This run uses the IHP SG13G2 PDK with a modified .lib file. The gates' delay, capacitance and power values were changed, so the results differ from those of the original IHP SG13G2. The other PDK files (.lef, .gds, wire RC) are unchanged.

`config.mk`:
```
export PLATFORM = ihp-sg13g2
export DESIGN_NAME = log_move_flat
export DESIGN_NICKNAME = d
export VERILOG_FILES = /design/src/rtl/log_move_if.sv /design/src/rtl/log_move.sv /design/src/flat_wrapper.sv
export SDC_FILE = /design/constraint.sdc
export NUM_CORES = 1
export LEC_CHECK = 0
export ABC_AREA = 0
export BUFFER_PORTS_ARGS = -buffer_cell sg13g2_buf_1
export CAP_MARGIN = 20
export CORE_ASPECT_RATIO = 1.4
export CORE_MARGIN = 30
export CORE_UTILIZATION = 30
export DETAILED_ROUTE_END_ITERATION = 8
export GPL_ROUTABILITY_DRIVEN = 0
export GPL_TIMING_DRIVEN = 0
export LIB_FILES = /design/modified/sg13g2_stdcell_typ_1p20V_25C.lib
export MAX_ROUTING_LAYER = Metal4
export PLACE_DENSITY = 0.5
export REMOVE_ABC_BUFFERS = 1
export SYNTH_ARGS = -nofsm -noshare
export SYNTH_HDL_FRONTEND = slang
export SYNTH_SLANG_ARGS = --single-unit
```
`constraint.sdc`:
```
create_clock -name CLK -period 1.9 [get_ports CLK]
set_input_delay 0.19 -clock CLK [delete_from_list [all_inputs] [get_ports CLK]]
set_output_delay 0.19 -clock CLK [all_outputs]
set_load 0.1 [all_outputs]
```
`src/rtl/log_move_if.sv`:
```
// Frame-strobe inputs and log coordinate / lane status outputs of log_move.
// master drives the frame strobes, slave is the log position generator.
interface log_move_if #(
  parameter int NUM_LOGS  = 15,
  parameter int NUM_LANES = 5
);
  logic                 startOfFrame;
  logic                 freeze;
  logic [10:0]          ObjectStartX [NUM_LOGS-1:0];
  logic [10:0]          ObjectStartY [NUM_LOGS-1:0];
  logic [NUM_LANES-1:0] lane_move;
  logic [NUM_LANES-1:0] lane_dir;
  logic                 update_done;
  logic                 overrun;

  modport master (
    output startOfFrame,
    output freeze,
    input  ObjectStartX,
    input  ObjectStartY,
    input  lane_move,
    input  lane_dir,
    input  update_done,
    input  overrun
  );

  modport slave (
    input  startOfFrame,
    input  freeze,
    output ObjectStartX,
    output ObjectStartY,
    output lane_move,
    output lane_dir,
    output update_done,
    output overrun
  );
endinterface

```
`src/rtl/log_move.sv`:
```
// River log position generator: one log stepped per cycle after each
// frame strobe, with per-lane speed, direction and horizontal wrap.
module log_move #(
  parameter int NUM_LOGS      = 15,
  parameter int LOGS_PER_LANE = 3,
  parameter int NUM_LANES     = 5,
  parameter int LANE0_Y       = 100,
  parameter int LANE_H        = 32,
  parameter int LOG_SPACING   = 220,
  parameter int WRAP_W        = 680,
  parameter int BASE_PERIOD   = 1
) (
  input  logic     CLK,
  input  logic     RESETn,
  log_move_if.slave bus
);

  localparam int IW = $clog2(NUM_LOGS);
  localparam int LW = $clog2(NUM_LANES);
  localparam int SW = $clog2(LOGS_PER_LANE + 1);

  typedef enum logic [1:0] {
    IDLE,
    UPDATE,
    DONE
  } state_e;

  state_e               state_q, state_d;
  logic [IW-1:0]        idx_q, idx_d;
  logic [LW-1:0]        lane_q, lane_d;
  logic [SW-1:0]        sub_q, sub_d;
  logic [3:0]           cnt_q [NUM_LANES];
  logic [3:0]           cnt_d [NUM_LANES];
  logic [NUM_LANES-1:0] lane_move_q, lane_move_d;
  logic                 update_done_q, update_done_d;
  logic                 overrun_q, overrun_d;
  logic [10:0]          x_q [NUM_LOGS];
  logic [10:0]          x_d [NUM_LOGS];

  function automatic logic [10:0] step(
    input logic [10:0] x,
    input logic        left
  );
    logic [10:0] r;
    if (left) begin
      r = (x == 11'd0) ? 11'(WRAP_W - 1) : x - 11'd1;
    end else begin
      r = (x == 11'(WRAP_W - 1)) ? 11'd0 : x + 11'd1;
    end
    return r;
  endfunction

  always_ff @(posedge CLK or negedge RESETn) begin
    if (!RESETn) begin
      state_q <= IDLE;
    end else begin
      state_q <= state_d;
    end
  end

  always_comb begin
    state_d = state_q;
    unique case (state_q)
      IDLE: begin
        if (bus.startOfFrame) state_d = UPDATE;
      end
      UPDATE: begin
        if (idx_q == IW'(NUM_LOGS - 1)) state_d = DONE;
      end
      DONE:    state_d = IDLE;
      default: state_d = IDLE;
    endcase
  end

  always_comb begin
    idx_d         = idx_q;
    lane_d        = lane_q;
    sub_d         = sub_q;
    cnt_d         = cnt_q;
    lane_move_d   = lane_move_q;
    x_d           = x_q;
    update_done_d = 1'b0;
    overrun_d     = overrun_q
                  | (bus.startOfFrame && state_q != IDLE);
    unique case (state_q)
      IDLE: begin
        if (bus.startOfFrame) begin
          idx_d  = '0;
          lane_d = '0;
          sub_d  = '0;
          for (int k = 0; k < NUM_LANES; k++) begin
            if (bus.freeze) begin
              lane_move_d[k] = 1'b0;
            end else begin
              lane_move_d[k] =
                (cnt_q[k] == 4'(BASE_PERIOD + k - 1));
              cnt_d[k] = lane_move_d[k] ? 4'd0
                                        : cnt_q[k] + 4'd1;
            end
          end
        end
      end
      UPDATE: begin
        if (lane_move_q[lane_q]) begin
          x_d[idx_q] = step(x_q[idx_q], lane_q[0]);
        end
        idx_d = idx_q + IW'(1);
        if (sub_q == SW'(LOGS_PER_LANE - 1)) begin
          sub_d  = '0;
          lane_d = lane_q + LW'(1);
        end else begin
          sub_d = sub_q + SW'(1);
        end
        if (idx_q == IW'(NUM_LOGS - 1)) update_done_d = 1'b1;
      end
      default: ;
    endcase
  end

  always_ff @(posedge CLK or negedge RESETn) begin
    if (!RESETn) begin
      idx_q         <= '0;
      lane_q        <= '0;
      sub_q         <= '0;
      lane_move_q   <= '0;
      update_done_q <= 1'b0;
      overrun_q     <= 1'b0;
      for (int k = 0; k < NUM_LANES; k++) cnt_q[k] <= 4'd0;
      for (int i = 0; i < NUM_LOGS; i++) begin
        x_q[i] <= 11'((i % LOGS_PER_LANE) * LOG_SPACING);
      end
    end else begin
      idx_q         <= idx_d;
      lane_q        <= lane_d;
      sub_q         <= sub_d;
      lane_move_q   <= lane_move_d;
      update_done_q <= update_done_d;
      overrun_q     <= overrun_d;
      cnt_q         <= cnt_d;
      x_q           <= x_d;
    end
  end

  for (genvar i = 0; i < NUM_LOGS; i++) begin : g_log
    assign bus.ObjectStartX[i] = x_q[i];
    assign bus.ObjectStartY[i] =
      11'(LANE0_Y + (i / LOGS_PER_LANE) * LANE_H);
  end

  for (genvar k = 0; k < NUM_LANES; k++) begin : g_dir
    assign bus.lane_dir[k] = 1'(k % 2);
  end

  assign bus.lane_move   = lane_move_q;
  assign bus.update_done = update_done_q;
  assign bus.overrun     = overrun_q;

endmodule

```
`src/flat_wrapper.sv`:
```
// flat-port wrapper written by rule: the top's interface ports become plain ports
module log_move_flat 
#(
  parameter int NUM_LOGS      = 15,
  parameter int LOGS_PER_LANE = 3,
  parameter int NUM_LANES     = 5,
  parameter int LANE0_Y       = 100,
  parameter int LANE_H        = 32,
  parameter int LOG_SPACING   = 220,
  parameter int WRAP_W        = 680,
  parameter int BASE_PERIOD   = 1
)
  (CLK, RESETn, bus_startOfFrame, bus_freeze, bus_ObjectStartX, bus_ObjectStartY, bus_lane_move, bus_lane_dir, bus_update_done, bus_overrun);
  log_move_if #(.NUM_LOGS(NUM_LOGS), .NUM_LANES(NUM_LANES)) bus_i ();
  input  logic CLK;
  input  logic RESETn;
  input wire logic [$bits(bus_i.startOfFrame)-1:0] bus_startOfFrame;
  input wire logic [$bits(bus_i.freeze)-1:0] bus_freeze;
  output wire logic [$bits(bus_i.ObjectStartX)-1:0] bus_ObjectStartX;
  output wire logic [$bits(bus_i.ObjectStartY)-1:0] bus_ObjectStartY;
  output wire logic [$bits(bus_i.lane_move)-1:0] bus_lane_move;
  output wire logic [$bits(bus_i.lane_dir)-1:0] bus_lane_dir;
  output wire logic [$bits(bus_i.update_done)-1:0] bus_update_done;
  output wire logic [$bits(bus_i.overrun)-1:0] bus_overrun;
  assign bus_i.startOfFrame = bus_startOfFrame;
  assign bus_i.freeze = bus_freeze;
  assign bus_ObjectStartX = {>>{bus_i.ObjectStartX}};
  assign bus_ObjectStartY = {>>{bus_i.ObjectStartY}};
  assign bus_lane_move = bus_i.lane_move;
  assign bus_lane_dir = bus_i.lane_dir;
  assign bus_update_done = bus_i.update_done;
  assign bus_overrun = bus_i.overrun;
  log_move #(.NUM_LOGS(NUM_LOGS), .LOGS_PER_LANE(LOGS_PER_LANE), .NUM_LANES(NUM_LANES), .LANE0_Y(LANE0_Y), .LANE_H(LANE_H), .LOG_SPACING(LOG_SPACING), .WRAP_W(WRAP_W), .BASE_PERIOD(BASE_PERIOD)) u_core (.CLK(CLK), .RESETn(RESETn), .bus(bus_i));
endmodule
```
`ihp-sg13g2_excerpts/config.mk`:
```
# Excerpt of ihp-sg13g2/config.mk
# A value set with ?= is a default, which the design's own settings replace.
export DONT_USE_CELLS += \
sg13g2_lgcp_1 \
sg13g2_sighold \
sg13g2_slgcp_1 \
sg13g2_dfrbp_2
export MIN_ROUTING_LAYER    ?= Metal2
export MAX_ROUTING_LAYER    ?= Metal5
```
`ihp-sg13g2_excerpts/tech.lef`:
```
# Excerpt of ihp-sg13g2/lef/sg13g2_tech.lef
LAYER Metal2
  TYPE ROUTING ;
  DIRECTION VERTICAL ;
  PITCH 0.48 ;
  WIDTH 0.20 ;
END Metal2
LAYER Metal3
  TYPE ROUTING ;
  DIRECTION HORIZONTAL ;
  PITCH 0.42 ;
  WIDTH 0.20 ;
END Metal3
LAYER Metal4
  TYPE ROUTING ;
  DIRECTION VERTICAL ;
  PITCH 0.48 ;
  WIDTH 0.20 ;
END Metal4
LAYER Metal5
  TYPE ROUTING ;
  DIRECTION HORIZONTAL ;
  PITCH 0.42 ;
  WIDTH 0.20 ;
END Metal5
# Excerpt of ihp-sg13g2/lef/sg13g2_stdcell.lef
SITE CoreSite
  CLASS CORE ;
  SIZE 0.48 BY 3.78 ;
END CoreSite
```
`ihp-sg13g2_excerpts/setRC.tcl`:
```
# Excerpt of ihp-sg13g2/setRC.tcl
# kohm/um and pF/um, for estimates until the routed wires are extracted.
set_layer_rc -layer Metal2 -resistance 2.53519E-03 -capacitance 1.69121E-04
set_layer_rc -layer Metal3 -resistance 1.54329E-03 -capacitance 1.82832E-04
set_layer_rc -layer Metal4 -resistance 6.31424E-04 -capacitance 1.66454E-04
set_layer_rc -layer Metal5 -resistance 6.84051E-04 -capacitance 8.57431E-05
set_wire_rc -signal -resistance 2.07259E-03 -capacitance 1.73072E-04
set_wire_rc -clock -resistance 2.48603E-03 -capacitance 1.44812E-04
```
`ihp-sg13g2_excerpts/modified/cells.lib`:
```
/* Modified .lib (not the original IHP SG13G2 values) */
/* An excerpt, not the whole library; the values are the modified ones that the flow read. It holds,
   for a selection of cell families, the type with the most instances after synthesis of the first
   run. It also covers part of the worst setup path after synthesis of the first run. Some of that
   path's arcs have their delay table, with only the index points near the path's slews and loads.
   Where several tables fit an arc's edges, the slowest sets its delay; tables that set no delay on
   this path are left out. Further tables are examples, with their first few index points only.
   Other cells, attributes and tables are omitted. */
/* /design/modified/sg13g2_stdcell_typ_1p20V_25C.lib (modified) */
library (sg13g2_stdcell_typ_1p20V_25C) {
  delay_model : table_lookup;
  capacitive_load_unit (1,pf);
  leakage_power_unit : "1pW";
  time_unit : "1ns";
  voltage_unit : "1V";
  nom_voltage : 1.2;
  power_lut_template (POWER_7x7ds1) {
    variable_1 : input_transition_time;
    variable_2 : total_output_net_capacitance;
  }
  lu_table_template (TIMING_DELAY_7x7ds1) {
    variable_1 : input_net_transition;
    variable_2 : total_output_net_capacitance;
  }
  power_lut_template (passive_POWER_7x1ds1) {
    variable_1 : input_transition_time;
  }
  cell (sg13g2_a21oi_1) {
    area : 9.072;
    cell_leakage_power : 117.911;
    pin (Y) {
      direction : "output";
      function : "!((A1*A2)+B1)";
      max_capacitance : 0.3;
    }
    pin (A1) {
      direction : "input";
      capacitance : 0.00340573;
    }
    pin (A2) {
      direction : "input";
      capacitance : 0.00344592;
    }
    pin (B1) {
      direction : "input";
      capacitance : 0.00325247;
    }
  }
  cell (sg13g2_a221oi_1) {
    area : 14.5152;
    pin (Y) {
      direction : "output";
      function : "!((A1*A2)+(B1*B2)+C1)";
      max_capacitance : 0.3;
      timing () {
        related_pin : "B2";
        timing_sense : negative_unate;
        timing_type : combinational;
        when : "(A1 * !A2 * B1 * !C1)";
        cell_rise (TIMING_DELAY_7x7ds1) {
          index_1 ("0.0186, 0.0966");
          index_2 ("0.001, 0.0234");
          values ( \
            "0.109483, 0.313038", \
            "0.138992, 0.344342" \
          );
        }
      }
    }
    pin (A1) {
      direction : "input";
      capacitance : 0.0033522;
    }
    pin (A2) {
      direction : "input";
      capacitance : 0.00339279;
    }
    pin (B1) {
      direction : "input";
      capacitance : 0.00330472;
    }
    pin (B2) {
      direction : "input";
      capacitance : 0.00341327;
    }
    pin (C1) {
      direction : "input";
      capacitance : 0.00322717;
    }
  }
  cell (sg13g2_and2_1) {
    area : 9.072;
    cell_leakage_power : 114.216;
    pin (X) {
      direction : "output";
      function : "(A*B)";
      max_capacitance : 0.3;
      timing () {
        related_pin : "A";
        timing_sense : positive_unate;
        timing_type : combinational;
        cell_rise (TIMING_DELAY_7x7ds1) {
          index_1 ("0.0186, 0.0966, 0.174");
          index_2 ("0.001, 0.0234, 0.039");
          values ( \
            "0.052375, 0.106715, 0.14124", \
            "0.0778049, 0.132914, 0.167379", \
            "0.0944927, 0.150254, 0.184898" \
          );
        }
      }
    }
    pin (A) {
      direction : "input";
      capacitance : 0.00259341;
    }
    pin (B) {
      direction : "input";
      capacitance : 0.00258684;
    }
  }
  cell (sg13g2_buf_1) {
    area : 7.2576;
    cell_leakage_power : 95.9758;
    pin (X) {
      direction : "output";
      function : "A";
      max_capacitance : 0.3;
      internal_power () {
        related_pin : "A";
        rise_power (POWER_7x7ds1) {
          index_1 ("0.0186, 0.0966, 0.174");
          index_2 ("0.001, 0.0234");
          values ( \
            "0.00680016, 0.00728806", \
            "0.00647723, 0.00687714", \
            "0.00652244, 0.00681581" \
          );
        }
      }
    }
    pin (A) {
      direction : "input";
      capacitance : 0.00196915;
    }
  }
  cell (sg13g2_buf_4) {
    area : 14.5152;
    pin (X) {
      direction : "output";
      function : "A";
      max_capacitance : 1.2;
      timing () {
        related_pin : "A";
        timing_sense : positive_unate;
        timing_type : combinational;
        cell_rise (TIMING_DELAY_7x7ds1) {
          index_1 ("0.0186, 0.0966, 0.174");
          index_2 ("0.001, 0.0936");
          values ( \
            "0.0573988, 0.118642", \
            "0.0911752, 0.153377", \
            "0.115076, 0.179281" \
          );
        }
      }
    }
    pin (A) {
      direction : "input";
      capacitance : 0.00322087;
    }
  }
  cell (sg13g2_dfrbpq_1) {
    area : 48.9888;
    cell_leakage_power : 775.984;
    pin (Q) {
      direction : "output";
      function : "IQ";
      max_capacitance : 0.3;
      timing () {
        related_pin : "CLK";
        timing_sense : non_unate;
        timing_type : rising_edge;
        cell_fall (TIMING_DELAY_7x7ds1) {
          index_1 ("0.0186, 0.0966");
          index_2 ("0.039, 0.0648, 0.108");
          values ( \
            "0.177924, 0.219627, 0.289411", \
            "0.20557, 0.247252, 0.316925" \
          );
        }
      }
    }
    pin (CLK) {
      direction : "input";
      capacitance : 0.00354519;
      internal_power () {
        rise_power (passive_POWER_7x1ds1) {
          index_1 ("0.0186, 0.0966, 0.174");
          values ( \
            "0.0117096, 0.0113001, 0.0113281" \
          );
        }
      }
    }
    pin (D) {
      direction : "input";
      capacitance : 0.00181711;
    }
    pin (RESET_B) {
      direction : "input";
      capacitance : 0.00651092;
    }
    ff (IQ,IQN) {
      clear : "RESET_B'";
      clocked_on : "CLK";
      next_state : "D";
    }
  }
  cell (sg13g2_inv_1) {
    area : 5.4432;
    cell_leakage_power : 63.0032;
    pin (Y) {
      direction : "output";
      function : "!(A)";
      max_capacitance : 0.3;
      timing () {
        related_pin : "A";
        timing_sense : negative_unate;
        timing_type : combinational;
        cell_rise (TIMING_DELAY_7x7ds1) {
          index_1 ("0.0186, 0.0966, 0.174");
          index_2 ("0.001, 0.0234, 0.039");
          values ( \
            "0.024472, 0.101027, 0.152483", \
            "0.0474017, 0.151581, 0.205087", \
            "0.0588566, 0.191626, 0.251372" \
          );
        }
      }
    }
    pin (A) {
      direction : "input";
      capacitance : 0.00324022;
    }
  }
  cell (sg13g2_mux2_1) {
    area : 18.144;
    cell_leakage_power : 443.41;
    pin (X) {
      direction : "output";
      function : "(!S*A0)+(S*A1)";
      max_capacitance : 0.3;
      timing () {
        related_pin : "S";
        timing_sense : negative_unate;
        timing_type : combinational;
        when : "(A0 * !A1)";
        cell_rise (TIMING_DELAY_7x7ds1) {
          index_1 ("0.0186, 0.0966, 0.174");
          index_2 ("0.001, 0.0234, 0.039");
          values ( \
            "0.128274, 0.205132, 0.253621", \
            "0.165238, 0.242212, 0.290716", \
            "0.188226, 0.265171, 0.313587" \
          );
        }
      }
      internal_power () {
        related_pin : "S";
        rise_power (POWER_7x7ds1) {
          index_1 ("0.0186, 0.0966");
          index_2 ("0.001, 0.0234");
          values ( \
            "0.0149767, 0.0156047", \
            "0.014826, 0.0154221" \
          );
        }
      }
    }
    pin (A0) {
      direction : "input";
      capacitance : 0.00266933;
    }
    pin (A1) {
      direction : "input";
      capacitance : 0.00276923;
    }
    pin (S) {
      direction : "input";
      capacitance : 0.0048483;
    }
  }
  cell (sg13g2_nand2_1) {
    area : 7.2576;
    cell_leakage_power : 94.2449;
    pin (Y) {
      direction : "output";
      function : "!(A*B)";
      max_capacitance : 0.3;
    }
    pin (A) {
      direction : "input";
      capacitance : 0.00354969;
    }
    pin (B) {
      direction : "input";
      capacitance : 0.00366309;
    }
  }
  cell (sg13g2_nand3_1) {
    area : 9.072;
    pin (Y) {
      direction : "output";
      function : "!(A*B*C)";
      max_capacitance : 0.3;
      timing () {
        related_pin : "B";
        timing_sense : negative_unate;
        timing_type : combinational;
        cell_fall (TIMING_DELAY_7x7ds1) {
          index_1 ("0.0186, 0.0966");
          index_2 ("0.001, 0.0234, 0.039");
          values ( \
            "0.0415855, 0.147142, 0.219682", \
            "0.0618547, 0.173991, 0.246897" \
          );
        }
      }
    }
    pin (A) {
      direction : "input";
      capacitance : 0.00354212;
    }
    pin (B) {
      direction : "input";
      capacitance : 0.00370167;
    }
    pin (C) {
      direction : "input";
      capacitance : 0.00366438;
    }
  }
  cell (sg13g2_nand3b_1) {
    area : 12.7008;
    pin (Y) {
      direction : "output";
      function : "!(!A_N*B*C)";
      max_capacitance : 0.3;
      timing () {
        related_pin : "A_N";
        timing_sense : positive_unate;
        timing_type : combinational;
        cell_fall (TIMING_DELAY_7x7ds1) {
          index_1 ("0.0186, 0.0966");
          index_2 ("0.001, 0.0234");
          values ( \
            "0.0593955, 0.166964", \
            "0.084013, 0.191597" \
          );
        }
      }
    }
    pin (A_N) {
      direction : "input";
      capacitance : 0.00273375;
    }
    pin (B) {
      direction : "input";
      capacitance : 0.0036569;
    }
    pin (C) {
      direction : "input";
      capacitance : 0.0036775;
    }
  }
  cell (sg13g2_nor2_1) {
    area : 7.2576;
    cell_leakage_power : 127.702;
    pin (Y) {
      direction : "output";
      function : "!(A+B)";
      max_capacitance : 0.3;
      timing () {
        related_pin : "A";
        timing_sense : negative_unate;
        timing_type : combinational;
        cell_rise (TIMING_DELAY_7x7ds1) {
          index_1 ("0.0186, 0.0966");
          index_2 ("0.001, 0.0234");
          values ( \
            "0.0281051, 0.115854", \
            "0.0439591, 0.136707" \
          );
        }
      }
    }
    pin (A) {
      direction : "input";
      capacitance : 0.00352719;
    }
    pin (B) {
      direction : "input";
      capacitance : 0.00338611;
    }
  }
  cell (sg13g2_o21ai_1) {
    area : 9.072;
    cell_leakage_power : 106.378;
    pin (Y) {
      direction : "output";
      function : "!((A1+A2)*B1)";
      max_capacitance : 0.3;
      timing () {
        related_pin : "A1";
        timing_sense : negative_unate;
        timing_type : combinational;
        cell_rise (TIMING_DELAY_7x7ds1) {
          index_1 ("0.0186, 0.0966");
          index_2 ("0.001, 0.0234, 0.039");
          values ( \
            "0.0668415, 0.223627, 0.330984", \
            "0.0953483, 0.256032, 0.363672" \
          );
        }
      }
    }
    pin (A1) {
      direction : "input";
      capacitance : 0.00350641;
    }
    pin (A2) {
      direction : "input";
      capacitance : 0.00347422;
    }
    pin (B1) {
      direction : "input";
      capacitance : 0.00333802;
    }
  }
  cell (sg13g2_or2_1) {
    area : 9.072;
    cell_leakage_power : 120.64;
    pin (X) {
      direction : "output";
      function : "(A+B)";
      max_capacitance : 0.3;
      timing () {
        related_pin : "A";
        timing_sense : positive_unate;
        timing_type : combinational;
        cell_fall (TIMING_DELAY_7x7ds1) {
          index_1 ("0.0186, 0.0966");
          index_2 ("0.001, 0.0234, 0.039");
          values ( \
            "0.0778918, 0.132196, 0.162459", \
            "0.102554, 0.157549, 0.187839" \
          );
        }
      }
    }
    pin (A) {
      direction : "input";
      capacitance : 0.00222187;
    }
    pin (B) {
      direction : "input";
      capacitance : 0.00206741;
    }
  }
  cell (sg13g2_tiehi) {
    area : 7.2576;
    cell_leakage_power : 54.0015;
    pin (L_HI) {
      direction : "output";
      function : "1";
    }
  }
  cell (sg13g2_xnor2_1) {
    area : 14.5152;
    cell_leakage_power : 192.819;
    pin (Y) {
      direction : "output";
      function : "!(A^B)";
      max_capacitance : 0.3;
      timing () {
        related_pin : "A";
        timing_sense : non_unate;
        timing_type : combinational;
        cell_rise (TIMING_DELAY_7x7ds1) {
          index_1 ("0.0186, 0.0966");
          index_2 ("0.001, 0.0234, 0.039");
          values ( \
            "0.0440608, 0.150996, 0.223841", \
            "0.0663696, 0.177052, 0.250192" \
          );
        }
      }
    }
    pin (A) {
      direction : "input";
      capacitance : 0.00652128;
    }
    pin (B) {
      direction : "input";
      capacitance : 0.00590244;
    }
  }
}
```
# results with the modified .lib
## Yosys cells after proc, flatten, opt, wreduce, memory -nomap -nowiden

Cells that the tools add are included.

| cells by class | value |
|---|---|
| add/subtract/negate cells | 10 |
| $lt $le $gt $ge | 3 |
| eq/ne operators | 11 |
| mux-type cells | 36 |
| bitwise operators | 3 |
| reduce and logical (&&, ||, !) cells | 13 |

Operators by type and width:

| kind | count |
|---|---|
| $bwmux 165 | 1 |
| $mux 11 | 8 |
| $bmux 11 s4 | 1 |
| $demux 11 s4 | 1 |
| $add 4x1->4 const B | 6 |
| $mux 4 | 6 |
| $add 11x1->11 const B | 1 |
| $eq 11x10->1 const B | 1 |
| $logic_not 11->1 | 1 |
| $sub 11x1->11 const B | 1 |
| $eq 4x2->1 const B | 2 |
| $mux 1 | 8 |
| $mux 2 | 4 |
| $pmux 2 s2 | 2 |
| $pmux 4 s2 | 1 |
| $reduce_and 2->1 | 4 |
| $mux 3 | 2 |
| $pmux 3 s2 | 1 |
| $reduce_and 3->1 | 2 |
| $ge 5x5->1 const B | 1 |
| $lt 5x1->1 const B | 1 |
| $not 4->5 | 1 |
| $eq 4x1->1 const B | 1 |
| $eq 4x3->1 const B | 1 |
| other kinds (15) | 18 |

| word-level totals | value |
|---|---|
| bits in registers | 203 |
| input port bits | 4 |
| logic and storage cells | 103 |

## Logic depth before layout (Yosys ltp)

Gate-level depths: netlist of the first run.

| depth | value |
|---|---|
| word-level depth | 10 |
| depth in mapped cells | 16 |
| gate-level depth less buffers | 9 |

## Least setup slack after synthesis of the first run

OpenSTA, ideal clock, no wires.

| path | value |
|---|---|
| path type | register to register |
| from | register u_core.x_q, in the netlist u_core.bus.ObjectStartX[11] |
| to | register u_core.x_q, in the netlist u_core.bus.ObjectStartX[86] |
| arrival | 1742 ps |
| required time | 1808 ps |
| slack | 66 ps |
| stages on the path, launching flop included | 13 |
| path buffers | 3 |
| clock period less this slack | 1834 ps |
| cell sequence | dfrbpq_1 -> mux4_1 -> mux2_1 -> or2_1 -> nand3b_1 -> a221oi_1 -> buf_4 -> nand3_1 -> mux2_1 -> nand3_1 -> buf_8 -> buf_16 -> mux2_1 |

| on the way | value |
|---|---|
| longest elaborated chain between the ends | 9 |
| elaborated cells between the ends (all ways) | 13 |
| classes of those cells | 2 x add/sub; 1 x eq/ne; 9 x mux; 1 x reduce/logical |

RTL lines:

| what | RTL line | RTL |
|---|---|---|
| from (decl) | log_move.sv:37 | `logic [10:0] x_q [NUM_LOGS];` |
| from (signal, indexed assignment) | log_move.sv:130 | `x_q[i] <= 11'((i % LOGS_PER_LANE) * LOG_SPACING);` |
| $bmux 11 s4 * | log_move.sv:105 | `x_d[idx_q] = step(x_q[idx_q], lane_q[0]);` |
| $mux 11 (not written as such) * (2 in a row) | log_move.sv:105 |  |
| $add 11x1->11, or another cell as far along | log_move.sv:48 | `r = (x == 11'(WRAP_W - 1)) ? 11'd0 : x + 11'd1;` |
| $mux 11 (on tied branches) | log_move.sv:48, log_move.sv:46 |  |
| $mux 11 * | log_move.sv:45 | `if (left) begin` |
| $mux 11 * | log_move.sv:104 | `if (lane_move_q[lane_q]) begin` |
| $mux 11 * | log_move.sv:85 | `unique case (state_q)` |
| $bwmux 165 * | log_move.sv:105 |  |

Every way passes the cells marked *; elsewhere a longest branch is shown, timed or not. The select of a mux whose other input is x is not followed.
A chain may end at the register's enable or synchronous reset.

## Worst setup path in the final report of the first run

| path | value |
|---|---|
| from | register u_core.idx_q[0] |
| to | register u_core.x_q, in the netlist u_core.bus.ObjectStartX[19] |

| on the way | value |
|---|---|
| longest elaborated chain between the ends | 10 |
| elaborated cells between the ends (all ways) | 19 |
| classes of those cells | 2 x add/sub; 2 x order compare; 1 x eq/ne; 11 x mux; 1 x bitwise; 2 x reduce/logical |

RTL lines:

| what | RTL line | RTL |
|---|---|---|
| from (decl) | log_move.sv:29 | `logic [IW-1:0] idx_q, idx_d;` |
| from (signal assigned) | log_move.sv:133 | `idx_q <= idx_d;` |
| $not 4->5 (not written as such) * | log_move.sv:105 |  |
| $bmux 11 s4 | log_move.sv:105 |  |
| $mux 11 (not written as such) (2 in a row) | log_move.sv:105 |  |
| $add 11x1->11, or another cell as far along | log_move.sv:48 |  |
| $mux 11 (on tied branches) | log_move.sv:48, log_move.sv:46 |  |
| $mux 11 | log_move.sv:45 |  |
| $mux 11 | log_move.sv:104 |  |
| $mux 11 | log_move.sv:85 |  |
| $bwmux 165 * | log_move.sv:105 |  |

Marked as above.

## Cells and area after synthesis of the first run, for the excerpt's cell types

Instances and area:

| cell | count | total area (sq um) |
|---|---|---|
| buf_1 | 214 | 1553.1 |
| dfrbpq_1 | 203 | 9944.7 |
| mux2_1 | 120 | 2177.3 |
| nor2_1 | 99 | 718.5 |
| inv_1 | 76 | 413.7 |
| a21oi_1 | 70 | 635.0 |
| nand2_1 | 58 | 420.9 |
| o21ai_1 | 53 | 480.8 |
| nand3_1 | 21 | 190.5 |
| xnor2_1 | 18 | 261.3 |
| buf_4 | 11 | 159.7 |
| and2_1 | 8 | 72.6 |
| or2_1 | 7 | 63.5 |
| a221oi_1 | 6 | 87.1 |
| nand3b_1 | 4 | 50.8 |
| tiehi | 1 | 7.3 |
| other types (24) | 185 | 2964.2 |
| total | 1154 | 20201.0 |

## Slew, load and delay along the worst setup path after synthesis of the first run

OpenSTA, ideal clock, no wires.

| launch | value |
|---|---|
| path type | register to register |
| launch clock arrival | 0.0000 ns |

Arcs:

| cell | arc | edge in and out | input transition (ns) | fanout | load capacitance (pF) | arc delay (ns) |
|---|---|---|---|---|---|---|
| dfrbpq_1 | CLK to Q | rise to fall | 0.0000 | 3 | 0.1062 | 0.2799 |
| mux4_1 | A2 to X | fall to fall | 0.2378 | 1 | 0.0027 | 0.2781 |
| mux2_1 | A1 to X | fall to fall | 0.0438 | 2 | 0.0050 | 0.1337 |
| or2_1 | A to X | fall to fall | 0.0458 | 2 | 0.0060 | 0.0986 |
| nand3b_1 | A_N to Y | fall to fall | 0.0311 | 3 | 0.0103 | 0.1079 |
| a221oi_1 | B2 to Y | fall to rise | 0.0910 | 1 | 0.0034 | 0.1585 |
| buf_4 | A to X | rise to rise | 0.1168 | 8 | 0.0300 | 0.1171 |
| nand3_1 | B to Y | rise to fall | 0.0407 | 2 | 0.0082 | 0.0819 |
| mux2_1 | S to X | fall to rise | 0.0751 | 1 | 0.0038 | 0.1648 |
| nand3_1 | B to Y | rise to fall | 0.0391 | 1 | 0.0073 | 0.0772 |
| buf_8 | A to X | fall to fall | 0.0669 | 6 | 0.0282 | 0.0775 |
| buf_16 | A to X | fall to fall | 0.0224 | 10 | 0.0273 | 0.0564 |
| mux2_1 | A1 to X | fall to fall | 0.0172 | 1 | 0.0018 | 0.1101 |

| at the end point | value |
|---|---|
| arrival | 1.7418 ns |
| required time | 1.8076 ns |
| slack | 0.0658 ns |

# results with the modified .lib
==> results of run 1 <==
tightest hold or removal path: stages:
cell and delay (ns):
buf_1 0.06, o21ai_1 0.05, nand2b_1 0.04
how the worst min path moves through the flow:
stage,start,to,slack [ns],cells past startpoint
CTS,bus_startOfFrame,u_core.bus.overrun$_DFF_PN0_,0.14,3
finish,bus_startOfFrame,u_core.bus.overrun$_DFF_PN0_,0.17,3
detailed placement,u_core.cnt_q[19]$_DFFE_PN0P_,u_core.cnt_q[19]$_DFFE_PN0P_,0.20,1
global route,bus_startOfFrame,u_core.bus.overrun$_DFF_PN0_,0.15,3
floorplan,u_core.cnt_q[19]$_DFFE_PN0P_,u_core.cnt_q[19]$_DFFE_PN0P_,0.19,1
global placement,u_core.bus.overrun$_DFF_PN0_,u_core.bus.overrun$_DFF_PN0_,0.20,1
logic make-up after synthesis:
logic type | count (synthesis) | synth area share
multiplexers | 147 | 0.159
AND/OR/NAND/NOR | 290 | 0.122
AO/OA/AOI/OAI | 155 | 0.0749
flip-flops | 203 | 0.492
buffers and inverters | 335 | 0.136
other | 2 | 0.000719
XOR/XNOR | 22 | 0.0158
synthesized netlist by cell type (all sizes together):
| library cell | n |
|---|---|
| xor2 | 4 |
| a21oi | 72 |
| nand3 | 21 |
| o21ai | 53 |
| nor3 | 17 |
| inv | 79 |
| tiehi | 1 |
| or4 | 2 |
| nand4 | 13 |
| a221oi | 6 |
| nor2b | 15 |
| a22oi | 14 |
| mux2 | 120 |
| nand3b | 4 |
| buf | 256 |
| or2 | 7 |
| mux4 | 27 |
| nor4 | 5 |
| nand2b | 30 |
| tielo | 1 |
| or3 | 1 |
| nand2 | 58 |
| xnor2 | 18 |
| a21o | 10 |
| dfrbpq | 203 |
| nor2 | 102 |
| and4 | 3 |
| and2 | 8 |
| and3 | 4 |
metal layers:
layer   part of all wire  up-vias  GRT usage
Metal1                 -     4348          -
Metal2              0.45     4178      0.167
Metal3              0.53      149      0.147
Metal4             0.019        0    0.00265
Metal5                 0        -          -
stage by stage:
stage | hold slack [ns] | instance area [um2] | power [mW]
final | 0.174 | 24600 | 31.8
after global routing | 0.147 | 24600 | 33.0
after CTS | 0.140 | 24200 | 31.1
after detailed placement | 0.201 | 21300 | 23.7
after global placement | 0.202 | 20400 | 23.3
after floorplan | 0.193 | 19100 | 20.0
registers in the layout (all words and copies together) (netlist names):
name                     count
u_core.bus.ObjectStartX    165
u_core.cnt_q                20
u_core.bus.lane_move         5
u_core.idx_q                 4
u_core.lane_q                3
u_core.state_q               2
u_core.sub_q                 2
u_core.bus.overrun           1
u_core.bus.update_done       1
report_power, final:
part	switching (mW)	internal, mW
Combinational	10.7	7.34
Sequential	0.774	8.45
Clock	1.42	3.11
Total	12.9	18.9
what timing repair did:
| item | in CTS | in global routing |
|---|---|---|
| endpoints found under the setup margin | 165 | 142 |
| pin swaps | 22 | 9 |
| resized for setup | 175 | 31 |
| setup buffers | 56 | 21 |
| hold buffers | 0 | 0 |
| cloned | 0 | 0 |
area by class of cell:
class	count	area, um2
Antenna cell	1	5.44
Clock buffer	34	1540
Fill cell	4223	42500
Inverter	79	474
Multi-Input combinational cell	614	7680
Sequential cell	203	9950
Tie cell	170	1230
Timing Repair Buffer	369	3670
==> results.md, run 1 <==
- H-tree depth: 2
- Max-fanout violation count: 1
- Worst vdd ir: 14800 uV
- Wirelength, routed: roughly 64 mm
- Failing checks: fanout limit, setup timing
- Layout Area Growth over Synthesis: 21.6%
- Placed cells: 1366
- Total Neg Setup Slack: -12.52 ns
- First-pass GRT wire length: ~86 mm
- Vias in the first global route: 9253
- Critical Path Sink Type: flop
- Setup violations, final: around 120
- Netlist Area Pre-Place: 0.0202 mm2
- Synth warn: 1
- Critical path's top delay family: multiplexers
- Initial core utilization: 0.301
- Setup repair after global routing missed its margin: yes
- Distinct cells, synth: 40
- Final core utilization: 0.366
- Clk sinks: about 200
- Nets@finish: 1472
- Drc violations: 0
- Initial antenna violation count: 0
- Count of final max-slew check failures: 0
- Skew-Pair Late Insertion Delay: 0.20 ns
- Arr. time, crit path: roughly 2.2 ns
- Synth top area share: 0.492
- Pin count of the biggest net entering global routing: 9
- PortBufs: 175
- Slowest stage delay, CP: 0.24 ns
- DR WL Metal4: about 1.2 mm
- Chip width: 279 um
- Synth area leaders: dfrbpq_1, mux2_1, buf_1
- Startpoint Class: flop
- Clk slew on worst S/H paths: 0.02 ns
- CORE AREA: 0.0670 mm2
- ANT nets after route: 0
- CP required: 2.00 ns
- Place WS: -1.53 ns
- Die Height: 367 um
- Highest Clock Rate: approximately 0.48 GHz
- Vias per std cell: 5.90
- Global route total overflow: 0
- CTS tree: built
- Iter 0 DRT Violations: 392
- Syn Area/Cell: roughly 18 um2
- Worst setup margin: -0.166 ns
- FP Rows: 81
- Via Count: between 8000 and 9000
- Total GRT Usage: 0.109
- DRT Metal2 WL: around 28 mm
- Drt wl/cell: 43.2 um
- Reg2reg start: u_core.idx_q[0]$_DFFE_PN0P_
- Reg-to-reg endpoint: u_core.bus.ObjectStartX[19]$_DFFE_PN0P_
- Worst path depth: 16
- Pwr/cell area: ~1300 mW/mm2
- Share of post-route cells with drive strength above 1: 0.121
- Die area: 0.103 mm2
- Post-layout min period: 2.07 ns
- Leak Pwr: around 2700 nW
- Number of tapcells: 0
- Crit Path Category: flop to flop
- Outcome: finished, violations left
- Yosys top cell by area: dfrbpq_1
- TritonCTS buffer count: 31
- IO Pins: 346
- Crit path buf inv count: 7
- Max-Cap Viols: 0
- R2R cell count: 16
- Slew headroom: 0.846
- Metal3 wire length: 33.9 mm
- Non-Filler Instances: 1470
- FF+latch count, synth: about 200
- Root Driver: buf_16
- Post-Syn Instances: roughly 1200
- Beginning of the critical path: u_core.idx_q[0]$_DFFE_PN0P_
- Commonest non-fill, non-tap cell in the layout: buf_1
- Commonest non-fill, non-tap cells in the layout: buf_1, dfrbpq_1, tielo
- Critical path destination: u_core.bus.ObjectStartX[19]$_DFFE_PN0P_
- Post-DP HPWL: ~51 mm
- First-pass DRT Iterations: 4
- Final Hold Vio Count: 0
- Register area share after synthesis: 0.492
- Final Cycle Share: 1.09
- Maximum clock insertion buffer count: 3
- Worst clock skew: roughly 0.0063 ns
- CP Max Fanout: 7
- CP max stage cell: mux4_1
- Actual slew at the worst max-slew pin: between 0.3 and 0.4 ns
- Worst min path class: input port to flop
- CP Cell Sequence: buf_8, buf_16, buf_16, mux4_1, mux2_2, or2_1, nand3b_1, buf_2, a221oi_1, buf_2, buf_1, a21o_1, a21oi_2, a21o_2, buf_8, mux2_1
- Worst reg2reg setup slack: -0.17 ns
Note: power is estimated with default switching activity, not from simulation.
==> inputs of run 2 (changes only) <==
--- a/config.mk
+++ b/config.mk
@@ -18,6 +18,7 @@
 export MAX_ROUTING_LAYER = Metal4
 export PLACE_DENSITY = 0.5
 export REMOVE_ABC_BUFFERS = 1
+export SETUP_SLACK_MARGIN = 0.2
 export SYNTH_ARGS = -nofsm -noshare
 export SYNTH_HDL_FRONTEND = slang
 export SYNTH_SLANG_ARGS = --single-unit
# results with the modified .lib
==> run 2 against run 1 <==
The flow still finishes with violations (fanout limit, setup timing); final area grew 2.3%; global-route usage is essentially flat; flip-flop and latch count is the same; setup slack lost 0.062 ns; sequential share of layout area shrank 0.94 points; utilization grew 0.86 points; non-clock buffer count grew 23; power grew 4.6%; worst hold slack is essentially flat; combinational power grew 8%; first-iteration DRC count grew 17%; clock skew is essentially flat; largest power group unchanged.
==> results.md, run 2 (synthesis gave the netlist of run 1 again) <==
- Max-fanout violation count: 1 (unchanged)
- Failing checks: fanout limit, setup timing (unchanged)
- Global route total overflow: 0 (unchanged)
- Initial antenna violation count: 0 (unchanged)
- Maximum clock insertion buffer count: 3 (unchanged)
- H-tree depth: 2 (unchanged)
- Outcome: finished, violations left (unchanged)
- Chip width: 279 um (unchanged)
- Nets@finish: 1495 (was 1472)
- Count of final max-slew check failures: 0 (unchanged)
- Die area: 0.103 mm2 (unchanged)
- Commonest non-fill, non-tap cells in the layout: buf_1, dfrbpq_1, tielo (unchanged)
- CP required: 2.00 ns (about the same)
- Crit Path Category: flop to flop (unchanged)
- FP Rows: 81 (unchanged)
- Drt wl/cell: 42.9 um (was 43.2 um)
- Worst setup margin: -0.228 ns (was -0.166 ns)
- Post-DP HPWL: 50.8 mm (unchanged)
- Total GRT Usage: 0.109 (about the same)
- Slowest stage delay, CP: 0.24 ns (about the same)
- Worst clock skew: 0.00668 ns (was 0.00628 ns)
- First-pass GRT wire length: 86.1 mm (was 85.7 mm)
- IO Pins: 346 (unchanged)
- Die Height: 367 um (unchanged)
- CTS tree: built (unchanged)
- Layout Area Growth over Synthesis: 24.4% (was 21.6%)
- Initial core utilization: 0.301 (unchanged)
- Share of post-route cells with drive strength above 1: 0.139 (was 0.121)
- Iter 0 DRT Violations: 460 (was 392)
- Root Driver: buf_16 (unchanged)
- CP Max Fanout: 8 (was 7)
- Final Cycle Share: 1.12 (was 1.09)
- Drc violations: 0 (unchanged)
- Worst vdd ir: 24600 uV (was 14800 uV)
- DR WL Metal4: 955 um (was 1.23 mm)
- Place WS: -1.53 ns (unchanged)
- Via Count: 8778 (was 8675)
- First-pass DRT Iterations: 4 (unchanged)
- Pin count of the biggest net entering global routing: 9 (unchanged)
- Highest Clock Rate: 0.470 GHz (was 0.484 GHz)
- CP max stage cell: mux4_1 (unchanged)
- Max-Cap Viols: 0 (unchanged)
- TritonCTS buffer count: 31 (unchanged)
- DRT Metal2 WL: 29.2 mm (was 28.4 mm)
- Setup violations, final: 120 (was 118)
- PortBufs: 175 (unchanged)
- CP Cell Sequence: buf_8, buf_16, buf_8, buf_16, mux4_1, mux2_2, or2_1, nand3b_1, buf_2, a221oi_1, buf_2, buf_2, a21o_1, a21oi_2, a21o_2, buf_8, mux2_1 (was buf_8, buf_16, buf_16, mux4_1, mux2_2, or2_1, nand3b_1, buf_2, a221oi_1, buf_2, buf_1, a21o_1, a21oi_2, a21o_2, buf_8, mux2_1)
- Wirelength, routed: 64.0 mm (was 63.6 mm)
- Pwr/cell area: 1320 mW/mm2 (was 1290 mW/mm2)
- Setup repair after global routing missed its margin: yes (unchanged)
- Startpoint Class: flop (unchanged)
- Design Power: 33.2 mW (was 31.8 mW)
- Number of tapcells: 0 (unchanged)
- Slew headroom: 0.843 (was 0.846)
- Commonest non-fill, non-tap cell in the layout: buf_1 (unchanged)
- Actual slew at the worst max-slew pin: 0.393 ns (was 0.386 ns)
- Leak Pwr: 2690 nW (was 2710 nW)
- ANT nets after route: 0 (unchanged)
- Clk slew on worst S/H paths: 0.02 ns (about the same)
- Skew-Pair Late Insertion Delay: 0.20 ns (about the same)
- Worst min path class: input port to flop (unchanged)
- CORE AREA: 0.0670 mm2 (unchanged)
- Max FFs per register: 165 (unchanged)
- Arr. time, crit path: 2.23 ns (was 2.17 ns)
- Metal3 wire length: 33.8 mm (was 33.9 mm)
- Vias in the first global route: 9304 (was 9253)
- Post-layout min period: 2.13 ns (was 2.07 ns)
- Final Hold Vio Count: 0 (unchanged)
- Critical Path Sink Type: flop (unchanged)
- Clk sinks: 203 (unchanged)
- Vias per std cell: 5.88 (was 5.90)
run 2: cell count changes in the layout (fill, tap and decap cells not counted), sizes merged:
cell  previous run  this run
buf            403       426
run 2: layout make-up:
cell class	count	area, um2
Fill cell	4188	41900
Sequential cell	203	9940
Multi-Input combinational cell	614	7720
Timing Repair Buffer	392	4210
Clock buffer	34	1540
Tie cell	170	1230
Inverter	79	475
Antenna cell	1	5.44
run 2: worst paths after layout:
check                                        startpoint                                 endpoint  slack (ns)  cells past startpoint
setup / recovery            u_core.idx_q[0]$_DFFE_PN0P_  u_core.bus.ObjectStartX[19]$_DFFE_PN0P_       -0.23                     17
hold / removal                         bus_startOfFrame             u_core.bus.overrun$_DFF_PN0_        0.17                      3
setup reg to reg            u_core.idx_q[0]$_DFFE_PN0P_  u_core.bus.ObjectStartX[19]$_DFFE_PN0P_       -0.23                     17
hold reg to reg            u_core.bus.overrun$_DFF_PN0_             u_core.bus.overrun$_DFF_PN0_        0.20                      1
max in group asynchronous                        RESETn  u_core.bus.ObjectStartX[51]$_DFFE_PN1P_        0.64                      6
min in group asynchronous                        RESETn  u_core.bus.ObjectStartX[90]$_DFFE_PN0P_        0.36                      2
run 2: where the power goes:
group / switching (mW) / total, mW / internal [mW]
sequential: 0.742 / 9.19 / 8.44
clock: 1.41 / 4.52 / 3.11
combinational: 11.0 / 19.5 / 8.54
run 2: routing by layer:
| layer | part of all wire | vias up | track usage |
|---|---|---|---|
| Metal3 | 0.53 | 150 | 0.147 |
| Metal2 | 0.46 | 4238 | 0.171 |
| Metal5 | 0 | - | - |
| Metal1 | - | 4390 | - |
| Metal4 | 0.015 | 0 | 0.000505 |
run 2: per-stage QoR:
stage,util,setup TNS (ns),instances,hold slack [ns],cell area (um2)
after floorplan,-,-117.44,1066,0.193,19100
after global placement,0.304,-974.13,1241,0.202,20400
after detailed placement,0.318,-190.75,1366,0.201,21300
after CTS,0.366,-10.91,1466,0.140,24500
after global routing,0.375,-32.31,1492,0.147,25100
final,0.375,-20.30,1493,0.174,25100
run 2: what timing repair did:
action                                  in CTS  in global routing
pin swaps                                   30                  9
setup buffers                               67                 26
hold buffers                                 0                  0
gates resized for setup                    208                 56
endpoints found under the setup margin     165                159
run 2: critical path, delay by kind of cell (launching register included):
| family | cells | cell delay (ns) |
|---|---|---|
| multiplexers | 3 | 0.55 |
| AO/OA/AOI/OAI | 4 | 0.56 |
| buffers and inverters | 8 | 0.61 |
| AND/OR/NAND/NOR | 2 | 0.19 |
| flip-flops | 1 | 0.13 |
